--- config.mk ---
export PLATFORM = ihp-sg13g2
export DESIGN_NAME = hazard_ctrl
export DESIGN_NICKNAME = d
export VERILOG_FILES = /design/src/rtl/hazard_ctrl.sv
export SDC_FILE = /design/constraint.sdc
export NUM_CORES = 1
export LEC_CHECK = 0
export ABC_AREA = 1
export BUFFER_PORTS_ARGS = -buffer_cell sg13g2_buf_2
export CAP_MARGIN = 0
export CORE_MARGIN = 17
export CORE_UTILIZATION = 49
export CTS_BUF_LIST = sg13g2_buf_16
export DETAILED_ROUTE_END_ITERATION = 8
export PLACE_DENSITY = 0.78
export REMOVE_ABC_BUFFERS = 1
export SLEW_MARGIN = 20
export SYNTH_ARGS = -nofsm -noshare
export SYNTH_HDL_FRONTEND = slang
export SYNTH_SLANG_ARGS = --single-unit
--- constraint.sdc ---
create_clock -name clk -period 2.4 [get_ports clk]
set_input_delay 0.12 -clock clk [delete_from_list [all_inputs] [get_ports clk]]
set_output_delay 0.12 -clock clk [all_outputs]
set_load 0.005 [all_outputs]
--- src/rtl/hazard_ctrl.sv ---
// Pipeline sequencing controller: load-use, EX redirect and data-memory wait-state handling.
// Strobes are combinational; mem_err and the performance counters are registered.
module hazard_ctrl #(
    parameter int MEM_TIMEOUT = 16,
    parameter int CNT_W       = 32
) (
    input  logic             clk,
    input  logic             rst,
    input  logic             id_valid,
    input  logic [4:0]       id_rs1,
    input  logic [4:0]       id_rs2,
    input  logic             id_use_rs1,
    input  logic             id_use_rs2,
    input  logic             ex_mem_read,
    input  logic [4:0]       ex_rd,
    input  logic             ex_redirect,
    input  logic             dmem_req,
    input  logic             dmem_ack,
    output logic             pc_stall,
    output logic             if_id_stall,
    output logic             if_id_flush,
    output logic             id_ex_stall,
    output logic             id_ex_flush,
    output logic             ex_mem_stall,
    output logic             mem_wb_flush,
    output logic             mem_err,
    output logic [CNT_W-1:0] stall_cycles,
    output logic [CNT_W-1:0] flush_events
);

    typedef enum logic {S_IDLE, S_WAIT} state_t;

    localparam logic [7:0] TO_LAST = 8'(MEM_TIMEOUT - 1);

    state_t     state, state_nxt;
    logic [7:0] to_cnt, to_cnt_nxt;
    logic       err_nxt;
    logic       mem_stall;
    logic       lu;
    logic       redirect_applied;

    assign lu = id_valid && ex_mem_read && (ex_rd != 5'd0) &&
                ((id_use_rs1 && (id_rs1 == ex_rd)) || (id_use_rs2 && (id_rs2 == ex_rd)));

    always_ff @(posedge clk or posedge rst) begin
        if (rst) begin
            state  <= S_IDLE;
            to_cnt <= 8'd0;
        end else begin
            state  <= state_nxt;
            to_cnt <= to_cnt_nxt;
        end
    end

    always_comb begin
        state_nxt  = state;
        to_cnt_nxt = to_cnt;
        err_nxt    = 1'b0;
        mem_stall  = 1'b0;
        case (state)
            S_IDLE: begin
                if (dmem_req && !dmem_ack) begin
                    mem_stall  = 1'b1;
                    state_nxt  = S_WAIT;
                    to_cnt_nxt = 8'd0;
                end
            end
            S_WAIT: begin
                if (!dmem_req || dmem_ack) begin
                    state_nxt = S_IDLE;
                end else if (to_cnt == TO_LAST) begin
                    // Give up: release the pipeline now, flag the error next cycle.
                    state_nxt = S_IDLE;
                    err_nxt   = 1'b1;
                end else begin
                    mem_stall  = 1'b1;
                    to_cnt_nxt = to_cnt + 8'd1;
                end
            end
            default: state_nxt = S_IDLE;
        endcase
    end

    always_comb begin
        pc_stall     = 1'b0;
        if_id_stall  = 1'b0;
        if_id_flush  = 1'b0;
        id_ex_stall  = 1'b0;
        id_ex_flush  = 1'b0;
        ex_mem_stall = 1'b0;
        mem_wb_flush = 1'b0;
        if (!rst) begin
            if (mem_stall) begin
                pc_stall     = 1'b1;
                if_id_stall  = 1'b1;
                id_ex_stall  = 1'b1;
                ex_mem_stall = 1'b1;
                mem_wb_flush = 1'b1;
            end else if (ex_redirect) begin
                if_id_flush = 1'b1;
                id_ex_flush = 1'b1;
            end else if (lu) begin
                pc_stall    = 1'b1;
                if_id_stall = 1'b1;
                id_ex_flush = 1'b1;
            end
        end
    end

    assign redirect_applied = !rst && ex_redirect && !mem_stall;

    always_ff @(posedge clk or posedge rst) begin
        if (rst) begin
            mem_err      <= 1'b0;
            stall_cycles <= '0;
            flush_events <= '0;
        end else begin
            mem_err <= err_nxt;
            if (pc_stall)
                stall_cycles <= stall_cycles + CNT_W'(1);
            if (redirect_applied)
                flush_events <= flush_events + CNT_W'(1);
        end
    end

endmodule

==> metrics <==
status finished with violations; Hold Fails Final Rpt 0; most instantiated flip-flop cell in the synthesis netlist dfrbpq_1; Slew Viols, Final 0; core area 12,520 um2; via count of the first global-routing pass 2,951; Power per Cell Area 426.7 nW/um2; number of buffers between clock root and the deepest sink 2; Port Buffers 95; worst rel slew slack 0.8794; post-CTS setup-driven buffer insertion count 0; Pre-antenna DRT Iters 4; average cell area after synthesis 17.15 um2; fraction of synthesized area in multiplexers 0; root buf cell buf_16; overall power 0.003487 W; via-per-instance ratio 5.665; clock latency of the later-clocked register in the worst-skew pair 0.22 ns; number of clock sinks seen by CTS 74; failing checks max-fanout violations; critical path class reg2reg; Post-CTS Hold Fix Bufs 0; Metal4 wirelength from detailed routing 215 um; worst-case clock skew 0.01286 ns; Crit Path Max Fanout 6; setup repair after global routing missed its margin false; number of synthesized register bits 74; max-fanout violation count 1; total vias in the final route 2,844; area of the die 22,120 um2; xor and xnor area share after synthesis 0.1216; clock tree from TritonCTS built; complex-gate fraction of the synthesized area 0.04500; Inst Count DP 479; cell row count 29; layout cell share with drive strength beyond 1 0.2530; post-synthesis instance area 6448 um2; maximum VDD drop 4.874 mV; Area Growth Syn to Fin 26.73%; post-route Metal2 wirelength 6646 um; final sum of negative setup slack 0 ns; # resized after CTS 0; Unique masters post-synth 25; final worst path period need 1.896 ns; max cap viols 0; PnR worst setup slack 0.5038 ns; final worst path period share 0.7901; RD Place Congestion 0.5119; maximum achievable frequency 527.4 MHz; DR iter-0 viols 137; main combinational cell family by area after synthesis simple AND/OR/NAND/NOR gates; proportion of synthesized chip area in sequential cells 0.5622; antenna fix cells 0; initial core utilization 0.5149; remaining antenna violation count after routing 0; slew of the pin with the lowest slew margin 0.3025 ns; total congestion overflow 0; GRT Util Overall 0.07402; floorplan die height 148.7 um; largest net degree at the start of global routing 17; wire length per cell after detailed routing 23.40 um; number of tapcells 0; simple-gate share of the synthesized area 0.2147; Worst Hold Class in2reg; nets@finish 522; number of CTS-inserted buffers 17; startpoint type of the worst setup path flop; final-report setup violation count 0; deepest level of the CTS H-tree 4; estimated wirelength of the detail-placed design 9350 um; worst-case setup slack after placement 0.5300 ns; Leak Pwr 327.4 nW; Clock transition at path regs 0.02 ns; post-synthesis cell count 376; detailed-route DRC error count 0; width of the die 148.7 um; antenna violations before repair 0; Metal3 wirelength from detailed routing 4874 um; required arrival time at the worst endpoint 2.48 ns; Synth warnings 1; Top Ports 96; Final Non-Filler Cells 502; final cell utilization of the core 0.6526; critical path endpoint category flop; endpoint arrival time on the critical path 1.98 ns; final wirelength 11,750 um; global-route wire length before repair 18,550 um
==> Yosys cell counts, types with 9 or more instances <==
cell type	number	share of area
dfrbpq_1	74	0.56
inv_1	59	0.050
xnor2_1	43	0.097
nand2_1	37	0.042
nor2_1	30	0.034
nand3_1	20	0.028
a21oi_1	17	0.024
nand4_1	15	0.025
xor2_1	11	0.025
nor3_1	10	0.014
o21ai_1	10	0.014
nor2b_1	9	0.013
==> cell usage in the layout, fill, tap and decap left out <==
master | synthesis | routed
or3_1 | 1 | 1
a21o_1 | 1 | 1
and3_1 | 3 | 3
nand2_2 | 2 | 2
nor2b_1 | 9 | 9
nor4_1 | 5 | 5
buf_2 | 0 | 95
buf_16 | 0 | 17
a22oi_1 | 3 | 3
nor3_2 | 8 | 8
nor2_2 | 4 | 4
o21ai_1 | 10 | 10
nand3b_1 | 1 | 1
nor2b_2 | 1 | 1
xor2_1 | 11 | 11
and2_1 | 5 | 5
nand2b_1 | 1 | 1
nor3_1 | 10 | 10
inv_1 | 59 | 65
a21oi_1 | 17 | 17
nand3_1 | 20 | 20
nand2_1 | 37 | 37
xnor2_1 | 43 | 43
nand4_1 | 15 | 15
buf_1 | 6 | 14
dfrbpq_1 | 74 | 74
nor2_1 | 30 | 30
==> area by class of cell <==
class / count / area (um2)
clock buffers: 17 / 771.1
clock inverters: 6 / 32.66
fillers: 617 / 4351
inverters: 59 / 321.1
multi-input cells: 237 / 2459
flip-flops and latches: 74 / 3625
repair buffers: 109 / 963.4
==> metrics by stage <==
step / hold slack, ns / instance area, um2
CTS: 0.1675 / 8172
global placement: 0.2747 / 7368
floorplan: 0.2626 / 6405
detailed placement: 0.2719 / 7368
finish: 0.1678 / 8172
global route: 0.1857 / 8172
==> power by group <==
part	internal [W]	switching, W	total, W
Combinational	0.000111	0.000106	0.000217
Clock	0.00103	0.000402	0.00143
Sequential	0.00177	0.0000729	0.00184
Total	0.00291	0.000581	0.00349
==> layer usage <==
layer,vias up,part of all wire,track usage
Metal1,1518,-,-
Metal2,1276,0.57,0.1966
Metal3,47,0.41,0.1078
Metal4,3,0.018,0.002078
Metal5,-,0.00085,0
==> worst paths after layout <==
check | startpoint | end | slack, ns | cells past startpoint
worst max-delay path | stall_cycles[0] | stall_cycles[30] | 0.50 | 12
worst min-delay path | dmem_ack | mem_err | 0.17 | 3
worst max register to register | stall_cycles[0] | stall_cycles[30] | 0.50 | 12
worst min register to register | stall_cycles[31] | stall_cycles[31] | 0.28 | 1
max in group asynchronous | rst | flush_events[30] | 1.12 | 6
min in group asynchronous | rst | flush_events[10] | 0.25 | 2
==> state kept, by name, indices dropped and copies added (netlist names) <==
| register | count |
|---|---|
| to_cnt | 8 |
| flush_events | 32 |
| mem_err | 1 |
| state | 1 |
| stall_cycles | 32 |
==> worst max-delay path, stage by stage (launching register included) <==
cell	delay, ns
dfrbpq_1	0.24
nand3_1	0.11
nor2_2	0.09
nand4_1	0.10
inv_1	0.05
nand3_1	0.09
nor2b_2	0.08
nand4_1	0.17
nor2_2	0.12
nand3_1	0.16
nor3_1	0.28
nand3_1	0.15
xnor2_1	0.13
==> logic make-up after synthesis <==
logic type                Yosys count
buffers and inverters              65
and+or+nand+nor                   152
DFF                                74
AOI/OAI and AO/OA                  31
xor gates and xnor gates           54
(Power assumes the default switching activity.)
